### config.mk
export PLATFORM = asap7
export DESIGN_NAME = imem_loader
export DESIGN_NICKNAME = d
export VERILOG_FILES = /design/src/rtl/imem_loader_pkg.sv /design/src/rtl/imem_loader_byte_packer.sv /design/src/rtl/imem_loader.sv
export SDC_FILE = /design/constraint.sdc
export NUM_CORES = 1
export LEC_CHECK = 0
export BUFFER_PORTS_ARGS = -buffer_cell BUFx4_ASAP7_75t_R
export CAP_MARGIN = 15
export CORE_ASPECT_RATIO = 0.75
export CORE_MARGIN = 1.2
export CORE_UTILIZATION = 50
export CORNER = TC
export CTS_BUF_LIST = BUFx4_ASAP7_75t_R
export DETAILED_ROUTE_END_ITERATION = 8
export PLACE_DENSITY = 0.85
export REMOVE_ABC_BUFFERS = 1
export SYNTH_ARGS = -nofsm -noshare
export SYNTH_HDL_FRONTEND = slang
export SYNTH_SLANG_ARGS = --single-unit
export TNS_END_PERCENT = 5
### constraint.sdc
# times in ps, capacitances in fF
create_clock -name clk -period 448 [get_ports clk]
set_clock_uncertainty 10 [all_clocks]
set_input_delay 22.4 -clock clk [delete_from_list [all_inputs] [get_ports clk]]
set_output_delay 22.4 -clock clk [all_outputs]
set_load 10 [all_outputs]
### src/rtl/imem_loader_pkg.sv
// Shared types and constants for the boot-time instruction-memory loader.
package imem_loader_pkg;

    typedef enum logic [2:0] {
        IDLE,
        HDR0,
        HDR1,
        DATA,
        DONE,
        ERR
    } loader_state_e;

    localparam int HDR_BYTES  = 2;
    localparam int WORD_BYTES = 4;
    localparam int BYTE_CNT_W = $clog2(WORD_BYTES);

    // Byte address of imem word `idx`; wraps modulo 2^32.
    function automatic logic [31:0] word_addr(input logic [31:0] base, input logic [31:0] idx);
        return base + (idx << 2);
    endfunction

endpackage

### src/rtl/imem_loader_byte_packer.sv
// Collects little-endian stream bytes into a 32-bit word, flagging the cycle
// the final byte arrives so the caller can register the full word.
module byte_packer
    import imem_loader_pkg::*;
(
    input  logic        clk,
    input  logic        rst,
    input  logic        clear,
    input  logic        byte_valid,
    input  logic [7:0]  byte_data,
    output logic        word_valid,
    output logic [31:0] word_data
);

    logic [BYTE_CNT_W-1:0] byte_cnt;
    logic [7:0]            lanes [WORD_BYTES-1];

    always_ff @(posedge clk) begin
        if (rst || clear) begin
            byte_cnt <= '0;
        end else if (byte_valid) begin
            // NOTE: sequential state uses non-blocking assignments so every
            // register samples pre-edge values regardless of statement order.
            byte_cnt <= byte_cnt + 1'b1;
        end
    end

    // NOTE: the lane storage has no reset; byte_cnt restarts at 0, and every
    // lane is rewritten before a word can be emitted, so stale bytes never escape.
    always_ff @(posedge clk) begin
        if (byte_valid && byte_cnt != BYTE_CNT_W'(WORD_BYTES - 1)) begin
            lanes[byte_cnt] <= byte_data;
        end
    end

    assign word_valid = byte_valid && (byte_cnt == BYTE_CNT_W'(WORD_BYTES - 1));

    always_comb begin
        word_data = '0;
        for (int i = 0; i < WORD_BYTES - 1; i++) begin
            word_data[8*i +: 8] = lanes[i];
        end
        word_data[8*(WORD_BYTES-1) +: 8] = byte_data;
    end

endmodule

### src/rtl/imem_loader.sv
// Boot loader: parses a {count, words...} byte stream and issues one imem word
// write per four accepted bytes while holding the CPU.
module imem_loader
    import imem_loader_pkg::*;
#(
    parameter logic [31:0] BASE_PC     = 32'h0000_0000,
    parameter int          DEPTH_WORDS = 512
) (
    input  logic        clk,
    input  logic        rst,
    input  logic        load_req,
    input  logic        rx_valid,
    input  logic [7:0]  rx_data,
    output logic        rx_ready,
    output logic        we,
    output logic [31:0] waddr,
    output logic [31:0] wdata,
    output logic        cpu_hold,
    output logic        load_done,
    output logic        load_err
);

    localparam int IDX_W = $clog2(DEPTH_WORDS + 1);

    loader_state_e state;
    loader_state_e state_next;

    logic [7:0]       n_lo;
    logic [15:0]      n_words;
    logic [15:0]      n_full;
    logic [IDX_W-1:0] word_idx;
    logic [IDX_W-1:0] idx_next;
    logic             accept;
    logic             hdr_accept;
    logic             n_too_big;
    logic             last_word;
    logic             word_valid;
    logic [31:0]      word_data;

    assign accept     = rx_valid && rx_ready;
    assign hdr_accept = accept && (state == HDR1);
    assign n_full     = {rx_data, n_lo};
    assign n_too_big  = {16'h0000, n_full} > 32'(DEPTH_WORDS);
    assign idx_next   = word_idx + 1'b1;
    assign last_word  = 32'(idx_next) == {16'h0000, n_words};

    // Cleared on the header's last byte so every load starts on lane 0.
    byte_packer u_packer (
        .clk        (clk),
        .rst        (rst),
        .clear      (hdr_accept),
        .byte_valid (accept && (state == DATA)),
        .byte_data  (rx_data),
        .word_valid (word_valid),
        .word_data  (word_data)
    );

    always_ff @(posedge clk) begin
        if (rst) begin
            state <= IDLE;
        end else begin
            state <= state_next;
        end
    end

    always_comb begin
        // NOTE: default first, so no path through the case leaves state_next
        // unassigned and infers a latch.
        state_next = state;
        case (state)
            IDLE: if (load_req) state_next = HDR0;
            HDR0: if (accept)   state_next = HDR1;
            HDR1: begin
                if (accept) begin
                    if (n_too_big)           state_next = ERR;
                    else if (n_full == '0)   state_next = DONE;
                    else                     state_next = DATA;
                end
            end
            DATA: if (word_valid && last_word) state_next = DONE;
            DONE: state_next = IDLE;
            ERR:  if (load_req) state_next = HDR0;
            default: state_next = IDLE;
        endcase
    end

    assign rx_ready = (state == HDR0) || (state == HDR1) || (state == DATA);
    assign cpu_hold = (state != IDLE);
    assign load_err = (state == ERR);

    always_ff @(posedge clk) begin
        if (rst) begin
            n_lo      <= '0;
            n_words   <= '0;
            word_idx  <= '0;
            we        <= 1'b0;
            waddr     <= '0;
            wdata     <= '0;
            load_done <= 1'b0;
        end else begin
            we        <= 1'b0;
            load_done <= (state_next == DONE);
            if (accept && state == HDR0) begin
                n_lo <= rx_data;
            end
            if (hdr_accept) begin
                n_words  <= n_full;
                word_idx <= '0;
            end
            if (word_valid) begin
                we       <= 1'b1;
                wdata    <= word_data;
                waddr    <= word_addr(BASE_PC, 32'(word_idx));
                word_idx <= idx_next;
            end
        end
    end

endmodule
Word-level counts from Yosys, hierarchy flattened. Memory sizes are Yosys's and may differ from the RTL's. A register that Yosys moved wholly into a read port is not among the register bits. Cells that the tools add are included. Widths: inputs -> output; s select.

Register bits after elaboration: 83. Memory bits (writable): 24. Output and inout port bits: 69. Memories: 1.

Memory list: u_packer.lanes (depth 3, width 8, rd ports 3, clocked after memory_dff 3, wr ports 1, line imem_loader_byte_packer.sv:16) `logic [7:0] lanes [WORD_BYTES-1];`.

Add/subtract/negate cells: 2. $lt $le $gt $ge: 1. Eq/ne operators: 8. Muxes and demuxes: 12. Reductions and logical operators: 15.

Operators by type and width (number): $mux 10 (2); $mux 3 (6); $eq 10x16->1 (1); $gt 16x10->1 const B (1); $logic_not 16->1 (1); $pmux 3 s4 (1); $add 10x1->10 const B (1); $logic_and 1x1->1 (7); $eq 3x2->1 const B (2); $eq 3x3->1 const B (2); $eq 3x1->1 const B (1); $logic_not 3->1 (1); $logic_or 1x1->1 (3); $mux 1 (3); $reduce_bool 3->1 (1); $add 2x1->2 const B (1); $eq 2x2->1 const B (1); $ne 2x2->1 const B (1); $reduce_bool 2->1 (1); $reduce_or 2->1 (1).

Depth between registers and ports, before layout. Gate-level depths: netlist of run 1.

Depth in word-level cells: 10. Gate-level depth with buffers: 8. Gate-level depth less buffers: 6.

Modules after synthesis. Synthesis of run 1 repeated with hierarchy kept, for this count alone.

Cell total of the unflattened synthesis: 581. Area, all modules: 73.002 um^2.

By module, submodules not included: imem_loader (times used 1, cells an instance 457, area each 57.358 um^2, sequential area each 23.620 um^2); byte_packer (times used 1, cells an instance 124, area each 15.644 um^2, sequential area each 7.582 um^2).

Worst setup path after synthesis of run 1. No wires, ideal clock.

Path kind: reg-to-reg. Start: reg word_idx[2]. End: reg load_done. Setup time: 20.1 ps. Data arrival time: 300.1 ps. Data required time: 417.9 ps. Path slack: 117.8 ps. Stages on the path, launching flop included: 8. Buffers on the path: 1. Clock period less this slack: 330.2 ps. Cells stage by stage: DFFHQNx1 -> BUFx6f -> OR5x1 -> OR4x1 -> XNOR2x2 -> AND4x1 -> AND2x2 -> OA211x2.

Cells in the longest elaborated chain, start to end: 6.

RTL lines: from (decl) (line imem_loader.sv:31) `logic [IDX_W-1:0] word_idx;`; from (signal assigned) (line imem_loader.sv:114) `word_idx <= idx_next;`; $add 10x1->10 (line imem_loader.sv:44) `assign idx_next = word_idx + 1'b1;`; $eq 10x16->1 (line imem_loader.sv:45) `assign last_word = 32'(idx_next) == {16'h0000, n_words};`; $logic_and 1x1->1 (line imem_loader.sv:80) `DATA: if (word_valid && last_word) state_next = DONE;`; $mux 3 (line imem_loader.sv:80); $pmux 3 s4 (line imem_loader.sv:70) `case (state)`; $eq 3x3->1 (line imem_loader.sv:102) `load_done <= (state_next == DONE);`; to (signal assigned) (line imem_loader.sv:102); to (decl) (line imem_loader.sv:19) `output logic load_done,`.

No other way between the ends. A chain may end at the register's enable or synchronous reset.

Worst setup path in the final report of run 1.
Start: reg state[2]. End: reg word_idx[0].

Cells in the longest elaborated chain, start to end: 7. Elaborated cells between the ends (all ways): 11. Classes of those cells: 3 x eq/ne; 1 x mux; 7 x reduce/logical.

RTL lines: from (decl) (line imem_loader.sv:25) `loader_state_e state;`; from (signal assigned) (line imem_loader.sv:62) `state <= state_next;`; $eq 3x1->1 or $eq 3x2->1 (tied branches) (line imem_loader.sv:87, imem_loader.sv:41); $logic_or 1x1->1 (2 in a row) (line imem_loader.sv:87) `assign rx_ready = (state == HDR0) || (state == HDR1) || (state == DATA);`; $logic_and 1x1->1 (line imem_loader.sv:40) `assign accept = rx_valid && rx_ready;`; $logic_and 1x1->1 (line imem_loader.sv:52) `.byte_valid (accept && (state == DATA)),`; $logic_and 1x1->1 (line imem_loader_byte_packer.sv:36) `assign word_valid = byte_valid && (byte_cnt == BYTE_CNT_W'(WORD_BYTES - 1));`; $mux 10 or $reduce_bool 2->1 (tied branches).

Several ways; a longest one is shown, not always the timed one.

==> results of run 1 <==
[registers in the layout (all words and copies together) (netlist names)]
signal / count
u_packer.lanes: 24
load_done: 1
we: 1
waddr: 10
state: 3
word_idx: 10
wdata: 32
u_packer.byte_cnt: 2
n_lo: 8
n_words: 16
[Yosys cell counts, drive strengths merged]
cell    count  share of area (%)
AND2        5               0.63
AND3       11                1.4
AND4        3               0.44
AND5        2               0.34
AO21        9                1.1
AO22        1               0.19
AOI21      11                1.8
AOI22       1               0.21
BUF        60                6.4
DFFHQN    107                 45
INV        70                4.4
NAND2      89                 11
NAND3       2               0.46
NOR2        6               0.75
NOR3        1               0.23
OA21       38                5.6
OA211      65                 11
OA222       1               0.25
OA31        1               0.31
OAI21       1               0.17
OAI22       1               0.21
OR2        10                1.3
OR3        19                2.4
OR4         6               0.88
OR5         2               0.34
TIELO       1              0.063
XNOR2      14                3.2
[per-layer routing]
layer	share of wire, %	routed length [µm]	global-route usage [%]
M5	3.0	38	2.03
M6	0	0	0
M2	42	526	18.1
M7	0	0	0
M3	45	557	13.2
M4	10	127	3.31
[kinds of logic after synthesis]
group	count (synthesis)	share of synthesized area, %
AND/OR/NAND/NOR	156	20.3
buffers and inverters	130	10.8
AO/OA/AOI/OAI	129	20.8
flip-flops	107	44.8
XOR/XNOR	14	3.23
other	1	0.0629
[cells in the final DEF, fill, tap and decap left out, types with 5 or more instances in the layout]
cell type,n
DFFHQNx1,107
NAND2x1,89
INVx1,69
BUFx4,69
OA211x2,65
OA21x2,38
BUFx2,29
TIELOx1,22
OR3x1,19
XNOR2x2,14
AND3x1,11
AOI21x1,11
OR2x2,10
AO21x1,9
NOR2x1,6
OR4x1,6
AND2x2,5
[per-stage QoR]
stage	TNS [ps]	setup WS, ps	instance area, µm²	utilization (%)	hold WS, ps
2_1_floorplan	-2936	-124	66.0	-	7.11
3_3_place_gp	0	95.3	74.4	54.9	46.3
3_5_place_dp	0	87.9	74.4	54.9	47.1
4_1_cts	0	81.5	77.3	57.1	0.583
5_1_grt	0	61.6	78.0	57.6	2.70
6_report	0	81.9	78.0	57.6	6.63
[critical path: cells and delay by family, from the launching register on]
| family | cells | cell delay [ps] |
|---|---|---|
| simple gates | 5 | 230 |
| flops | 1 | 84 |
| compound gates | 1 | 35 |
[final cells by class]
type,count,area (µm²),area share [%]
well taps,74,2.16,2.77
flip-flops and latches,107,31.2,40.0
inverters,70,3.08,3.94
repair buffers,89,8.27,10.6
clock buffers,11,1.12,1.44
tie cells,22,0.962,1.23
clock inverters,5,0.379,0.486
multi-input cells,299,30.8,39.5
[where the power goes]
part | switching, µW | total (µW) | internal, µW
clock | 92.5 | 141 | 48.9
combinational | 37.3 | 63.8 | 26.4
sequential | 9.11 | 306 | 296
[final timing paths]
check	endpoint	slack, ps
worst max-delay path	word_idx[0]$_SDFFE_PP0P_	82
worst min-delay path	state[1]$_SDFF_PP0_	7
worst max register to register	word_idx[0]$_SDFFE_PP0P_	82
worst min register to register	u_packer.lanes[0][0]$_DFFE_PP_	57
[timing repair]
item	4_1_cts	5_1_grt
endpoints found under the hold margin	57	17
setup buffers	0	0
hold buffers	19	10
resized for setup	0	0
==> results.sh, run 1 <==
export IMPL_setup_violations_final=0
export IMPL_hpwl_um=837
export IMPL_power_density_mw_per_mm2=6550
export IMPL_gp_congestion=0.549
export IMPL_hold_class="in2reg"
export IMPL_rsz0062_at_grt="no"
export IMPL_startpoint_type="flip-flop"
export IMPL_yosys_warnings=2
export IMPL_track_usage_pct=7.44
export IMPL_viasPerCell=6.75
export IMPL_arrival_ps=418
export IMPL_worstPathCellList="NAND2x1 -> OR3x1 -> OR3x1 -> NAND2x1 -> OA21x2 -> NOR2x1"
export IMPL_grt_overflow=0
export IMPL_synthCells=537
export IMPL_fp_dieH_um=12.6
export IMPL_cts_buffer_depth=2
export IMPL_die_width_um=16.0
export IMPL_cts_tree="done"
export IMPL_finalCriticalPeriod_ps=366
export IMPL_nets=610
export IMPL_syn_to_final_growth_pct=12.1
export IMPL_fmax_mhz=2730
export IMPL_slew_violations=0
export IMPL_p_total_uw=511
export IMPL_io_buffers=58
export IMPL_cts_buffers=9
export IMPL_core_area_um2=135
export IMPL_firstDrtPassIters=4
export IMPL_io_pins=81
export IMPL_n_antenna_cell=0
export IMPL_r2r_start="state[2]$_SDFF_PP0_"
export IMPL_grt_pass1_vias=4149
export IMPL_critPathSlowestCell="OR3x1"
export IMPL_post_place_cells=632
export IMPL_clkLatencyLatePin_ps=67
export IMPL_clkSinkCount=107
export IMPL_cts_root_buf="BUFx4"
export IMPL_dieArea_um2=202
export IMPL_drive_above_1_share_pct=39.8
export IMPL_drc=0
export IMPL_criticalPathCategory="reg2reg"
export IMPL_critPathRequiredTime_ps=500
export IMPL_grt_pass1_wl_mm=2.02
export IMPL_n_fill_cell=684
export IMPL_max_cap_violations=0
export IMPL_ys_seq_elements=107
export IMPL_synth_area_um2=69.6
export IMPL_cellLeakagePower_uw=0.0792
export IMPL_cp_slowest_stage_delay_ps=84
export IMPL_yosysSeqAreaShare_pct=44.8
export IMPL_yosys_cell_types_count=29
export IMPL_worstHoldPathCells=4
export IMPL_syn_area_per_cell_um2=0.130
export IMPL_avgRoutedWirePerCell_um=1.84
export IMPL_fin_crit_sh_pct=81.7
export IMPL_crit_path_max_fanout=20
export IMPL_slew_headroom_pct=37.7
export IMPL_crit_path_end_kind="flip-flop"
export IMPL_drtIter0Drc=113
export IMPL_initial_core_util_pct=51.4
export IMPL_outcome="completed"
export IMPL_grt_max_degree=84
export IMPL_cts_clk_slew_worst_paths_ps=28
export IMPL_ir_drop_mv=2.55
export IMPL_r2r_cells=6
export IMPL_critPathLaunch="state[2]$_SDFF_PP0_"
export IMPL_tightest_slew_ps=199
export IMPL_hold_violations=0
export IMPL_fp_row_count=37
export IMPL_route_vias_total=4571
export IMPL_htreeDepth=3
export IMPL_ant_nets=0
export IMPL_min_from="rx_valid"
export IMPL_wirelength_mm=1.25
export IMPL_final_cells=677
(Power assumes the default switching activity.)
==> run 2: changes to the inputs <==
==> constraint.sdc (replaced) <==
# times in ps, capacitances in fF
create_clock -name clk -period 370 [get_ports clk]
set_clock_uncertainty 10 [all_clocks]
set_input_delay 18.5 -clock clk [delete_from_list [all_inputs] [get_ports clk]]
set_output_delay 18.5 -clock clk [all_outputs]
set_load 10 [all_outputs]
==> run 2 against run 1 <==
Net effect:
- first-iteration DRC count up 9.7%
- worst setup slack worse by 50 ps
- maximum frequency up 8.4%
- critical path depth unchanged
- sequential power up 21%
- core utilization up 0.42 points
- design area up 0.73%
- hold slack better by 5.8 ps
- total power up 19%
- largest power group unchanged
- highest routed layer unchanged
==> results.sh, run 2 (synthesis gave the netlist of run 1 again) <==
export IMPL_grt_overflow=0
export IMPL_cts_repair_resized=0
export IMPL_postCtsSetupBuffers=0
export IMPL_arrival_ps=382
export IMPL_grt_pass1_vias=4411
export IMPL_final_common_cell="DFFHQNx1"
export IMPL_fin_util_pct=58.0
export IMPL_startpoint_type="flip-flop"
export IMPL_initial_core_util_pct=51.4
export IMPL_fin_ws_ps=32.3
export IMPL_outcome="completed"
export IMPL_tightest_slew_ps=194
export IMPL_cts_buffer_depth=2
export IMPL_wirelength_mm=1.30
export IMPL_clkLatencyLatePin_ps=66
export IMPL_fmax_mhz=2960
export IMPL_crit_path_max_fanout=5
export IMPL_fp_dieH_um=12.6
export IMPL_n_fill_cell=667
export IMPL_grt_pass1_wl_mm=2.12
export IMPL_layout_common_cells="DFFHQNx1, NAND2x1, INVx1, BUFx4, OA211x2"
export IMPL_hold_violations=0
export IMPL_ctsHoldBuffers=26
export IMPL_drtIter0Drc=124
export IMPL_grt_max_degree=65
export IMPL_largest_register_ffs=32
export IMPL_die_width_um=16.0
export IMPL_post_place_cells=642
export IMPL_power_density_mw_per_mm2=7730
export IMPL_drc=0
export IMPL_core_area_um2=135
export IMPL_cellLeakagePower_uw=0.0809
export IMPL_io_pins=81
export IMPL_worstPathCellList="OR5x1 -> OR4x1 -> XNOR2x2 -> AND4x1 -> AND2x2 -> OA211x2"
export IMPL_max_cap_violations=0
export IMPL_fin_crit_sh_pct=91.3
export IMPL_gp_congestion=0.573
export IMPL_setup_violations_final=0
export IMPL_criticalPathCategory="reg2reg"
export IMPL_cp_slowest_stage_delay_ps=68
export IMPL_ir_drop_mv=2.64
export IMPL_rsz0062_at_grt="no"
export IMPL_firstDrtPassIters=4
export IMPL_place_ws_ps=34.0
export IMPL_reg_largest_list="wdata: 32 flops, u_packer.lanes: 24 flops, n_words: 16 flops"
export IMPL_hold_class="in2reg"
export IMPL_critPathRequiredTime_ps=415
export IMPL_ant_nets=0
export IMPL_top_register="wdata"
export IMPL_final_cells=683
export IMPL_nets=618
export IMPL_io_buffers=58
export IMPL_cts_tree="done"
export IMPL_finalCriticalPeriod_ps=338
export IMPL_drive_above_1_share_pct=40.4
export IMPL_dieArea_um2=202
export IMPL_critPathSlowestCell="DFFHQNx1"
export IMPL_cts_buffers=9
export IMPL_hpwl_um=891
export IMPL_track_usage_pct=7.86
export IMPL_syn_to_final_growth_pct=12.9
export IMPL_cts_root_buf="BUFx4"
export IMPL_slew_headroom_pct=39.4
export IMPL_htreeDepth=3
export IMPL_avgRoutedWirePerCell_um=1.90
export IMPL_fp_row_count=37
export IMPL_viasPerCell=6.89
export IMPL_crit_path_end_kind="flip-flop"
export IMPL_route_vias_total=4705
export IMPL_slew_violations=0
export IMPL_cts_clk_slew_worst_paths_ps=30
export IMPL_clkSinkCount=107
export IMPL_n_antenna_cell=0
[run 2: changes by cell type in the layout (fill, tap and decap cells not counted), sizes merged]
cell / previous run / this run
BUF: 100 / 107
INV: 75 / 74
[run 2: layout make-up]
cell class              count  area (µm²)  area share, %
tie cells                  22       0.962           1.22
flip-flops and latches    107        31.2           39.7
multi-input cells         299        30.8           39.2
repair buffers             97        9.05           11.5
clock inverters             4       0.262          0.334
inverters                  70        3.08           3.92
well taps                  74        2.16           2.75
clock buffers              10        1.02           1.30
[run 2: routing by layer]
| metal | GRT usage (%) | routed length (µm) | up-vias |
|---|---|---|---|
| M1 | - | - | 1861 |
| M2 | 19.1 | 540 | 2500 |
| M3 | 14.2 | 578 | 295 |
| M4 | 3.04 | 136 | 49 |
| M5 | 2.19 | 40 | 0 |
| M6 | 0 | 0 | 0 |
| M7 | 0 | 0 | - |
[run 2: path summary, 6_finish.rpt]
kind                                  start                             end  slack, ps  cells after the start
max reg2reg        word_idx[4]$_SDFFE_PP0P_            load_done$_SDFF_PP0_         32                      6
max                word_idx[4]$_SDFFE_PP0P_            load_done$_SDFF_PP0_         32                      6
min                                     rst             state[0]$_SDFF_PP0_         12                      4
min reg2reg  u_packer.lanes[0][4]$_DFFE_PP_  u_packer.lanes[0][4]$_DFFE_PP_         57                      2
[run 2: power breakdown]
part | internal (µW) | switching [µW] | leakage, µW | total (µW)
combinational | 32.3 | 46.1 | 0.0561 | 78.4
clock | 52.4 | 107 | 0.00145 | 159
sequential | 359 | 10.5 | 0.0233 | 370
[run 2: metrics by stage]
stage          power, µW  TNS [ps]  hold slack (ps)  area (µm²)
2_1_floorplan        443     -7460             3.21        66.0
3_3_place_gp         457         0             42.4        75.3
3_5_place_dp         458         0             43.2        75.3
4_1_cts              607         0            0.480        78.5
5_1_grt              621         0             10.1        78.6
6_report             607         0             12.4        78.6
[run 2: worst max-delay path: cells and delay by family, from the launching register on]
family           cells  cell delay, ps
AO/OA/AOI/OAI        1              26
XOR/XNOR             1              35
flip-flops           1              68
AND/OR/NAND/NOR      4             187
==> run 3: changes to the inputs <==
--- a/config.mk
+++ b/config.mk
@@ -14,7 +14,6 @@
 export CTS_BUF_LIST = BUFx4_ASAP7_75t_R
 export DETAILED_ROUTE_END_ITERATION = 8
 export PLACE_DENSITY = 0.85
-export REMOVE_ABC_BUFFERS = 1
 export SYNTH_ARGS = -nofsm -noshare
 export SYNTH_HDL_FRONTEND = slang
 export SYNTH_SLANG_ARGS = --single-unit
==> run 3 against run 2 <==
Net effect:
- global-route usage increased by 0.25 points
- register-to-register slack got worse by 3 ps
- sequential cell count is the same
- total power up 1.8%
- final cell count is 0.44% higher
- die area is the same
- hold slack got worse by 2.0 ps
- combinational power increased by 2.9%
- critical path type unchanged
- highest routed layer unchanged
==> results.sh, run 3 (synthesis gave the netlist of run 1 again) <==
export IMPL_whs_endpoint="word_idx[7]$_SDFFE_PP0P_"
export IMPL_drive_above_1_share_pct=40.5
export IMPL_r2r_cells=6
export IMPL_fin_crit_sh_pct=92.1
export IMPL_cp_slowest_stage_delay_ps=69
export IMPL_crit_path_end_kind="flip-flop"
export IMPL_cts_repair_resized=0
export IMPL_fp_row_count=37
export IMPL_worstPathCellList="OR5x1 -> OR4x1 -> XNOR2x2 -> AND4x1 -> AND2x2 -> OA211x2"
export IMPL_r2r_end="load_done$_SDFF_PP0_"
export IMPL_cp_depth=6
export IMPL_hold_violations=0
export IMPL_hpwl_um=936
export IMPL_wirelength_mm=1.34
export IMPL_largest_register_ffs=32
export IMPL_finalCriticalPeriod_ps=341
export IMPL_firstDrtPassIters=4
export IMPL_multi_input_area_um2=30.8
export IMPL_n_antenna_cell=0
export IMPL_m2_usage_pct=20.3
export IMPL_critPathSlowestCell="DFFHQNx1"
export IMPL_power_density_mw_per_mm2=7820
export IMPL_clkSinkCount=107
export IMPL_ant_nets=0
export IMPL_place_ws_ps=33.7
export IMPL_route_vias_total=4769
export IMPL_cellLeakagePower_uw=0.0810
export IMPL_hold_class="in2reg"
export IMPL_critPathRequiredTime_ps=415
export IMPL_reg_largest_list="wdata: 32 flops, u_packer.lanes: 24 flops, n_words: 16 flops"
export IMPL_r2r_slack_ps=29
export IMPL_criticalPathCategory="reg2reg"
export IMPL_die_width_um=16.0
export IMPL_n_fill_cell=660
export IMPL_final_common_cell="DFFHQNx1"
export IMPL_cts_buffers=9
export IMPL_use_m4_pct=3.37
export IMPL_top_usage_layer="M2"
export IMPL_slew_violations=0
export IMPL_gp_congestion=0.537
export IMPL_core_area_um2=135
export IMPL_fmax_mhz=2930
export IMPL_postCtsSetupBuffers=0
export IMPL_crit_path_max_fanout=5
export IMPL_critPathTopFamily="simple AND/OR/NAND/NOR gates"
export IMPL_cts_root_buf="BUFx4"
export IMPL_slew_headroom_pct=55.5
export IMPL_nets=620
export IMPL_syn_to_final_growth_pct=13.5
export IMPL_finalSetupTns_ps=0
export IMPL_path_buf_inv=0
export IMPL_outcome="completed"
export IMPL_io_buffers=58
export IMPL_arrival_ps=386
export IMPL_rsz0062_at_grt="no"
export IMPL_worstHoldPathCells=4
export IMPL_clkLatencyLatePin_ps=68
export IMPL_grt_use_m3_pct=14.3
export IMPL_wl_m3_um=578
export IMPL_top_register="wdata"
export IMPL_max_cap_violations=0
export IMPL_initial_core_util_pct=51.4
export IMPL_avgRoutedWirePerCell_um=1.95
export IMPL_ctsHoldBuffers=28
export IMPL_drt_m2_wl_um=542
export IMPL_grt_overflow=0
export IMPL_dieArea_um2=202
export IMPL_grt_pass1_wl_mm=2.15
export IMPL_drtIter0Drc=180
export IMPL_htreeDepth=3
export IMPL_grt_pass1_vias=4342
export IMPL_fin_ws_ps=29.1
export IMPL_fp_dieH_um=12.6
export IMPL_layout_common_cells="DFFHQNx1, NAND2x1, INVx1, BUFx4, OA211x2"
export IMPL_cts_buffer_depth=2
export IMPL_track_usage_pct=8.11
export IMPL_min_from="rst"
export IMPL_cts_tree="done"
export IMPL_ir_drop_mv=2.53
export IMPL_drc=0
export IMPL_cts_clk_slew_worst_paths_ps=31
export IMPL_grt_max_degree=60
export IMPL_viasPerCell=6.95
export IMPL_setup_violations_final=0
export IMPL_startpoint_type="flip-flop"
export IMPL_dr_wl_m4_um=180
export IMPL_io_pins=81
export IMPL_final_cells=686
export IMPL_regArea_um2=31.2
export IMPL_fin_util_pct=58.4
export IMPL_post_place_cells=643
export IMPL_tightest_slew_ps=142
export IMPL_r2r_start="word_idx[4]$_SDFFE_PP0P_"
-- run 3: final cells by class --
type | instances | area share, %
clock buffers | 9 | 1.16
clock inverters | 6 | 0.923
inverters | 70 | 3.88
multi-input cells | 299 | 39.0
flip-flops and latches | 107 | 39.5
well taps | 74 | 2.73
tie cells | 22 | 1.22
repair buffers | 99 | 11.6
-- run 3: power breakdown --
| part | switching (µW) | total, µW | internal [µW] |
|---|---|---|---|
| sequential | 9.98 | 369 | 359 |
| clock | 116 | 168 | 52.4 |
| combinational | 47.7 | 80.7 | 33.0 |
-- run 3: routing by layer --
metal,vias up,share of wire [%]
M7,-,0
M3,308,43
M6,0,0
M4,53,13
M1,1866,-
M5,0,2.5
M2,2542,41
-- run 3: per-stage QoR --
step / area [µm²] / hold WS (ps) / total power, µW
global placement: 75.3 / 42.7 / 458
finish: 79.0 / 10.5 / 618
detailed placement: 75.3 / 42.9 / 459
global route: 79.0 / 8.61 / 632
floorplan: 70.5 / 15.8 / 450
CTS: 79.0 / 9.57 / 618
-- run 3: worst min-delay path, stage by stage --
cell and delay (ps):
BUFx2 13, BUFx4 23, BUFx2 36, AOI21x1 13
-- run 3: worst max-delay path by stage --
stage	to	startpoint	slack, ps
floorplan	load_done$_SDFF_PP0_	word_idx[2]$_SDFFE_PP0P_	40
global placement	load_done$_SDFF_PP0_	word_idx[4]$_SDFFE_PP0P_	38
detailed placement	load_done$_SDFF_PP0_	word_idx[4]$_SDFFE_PP0P_	34
CTS	load_done$_SDFF_PP0_	word_idx[4]$_SDFFE_PP0P_	31
global route	load_done$_SDFF_PP0_	word_idx[4]$_SDFFE_PP0P_	24
finish	load_done$_SDFF_PP0_	word_idx[4]$_SDFFE_PP0P_	29
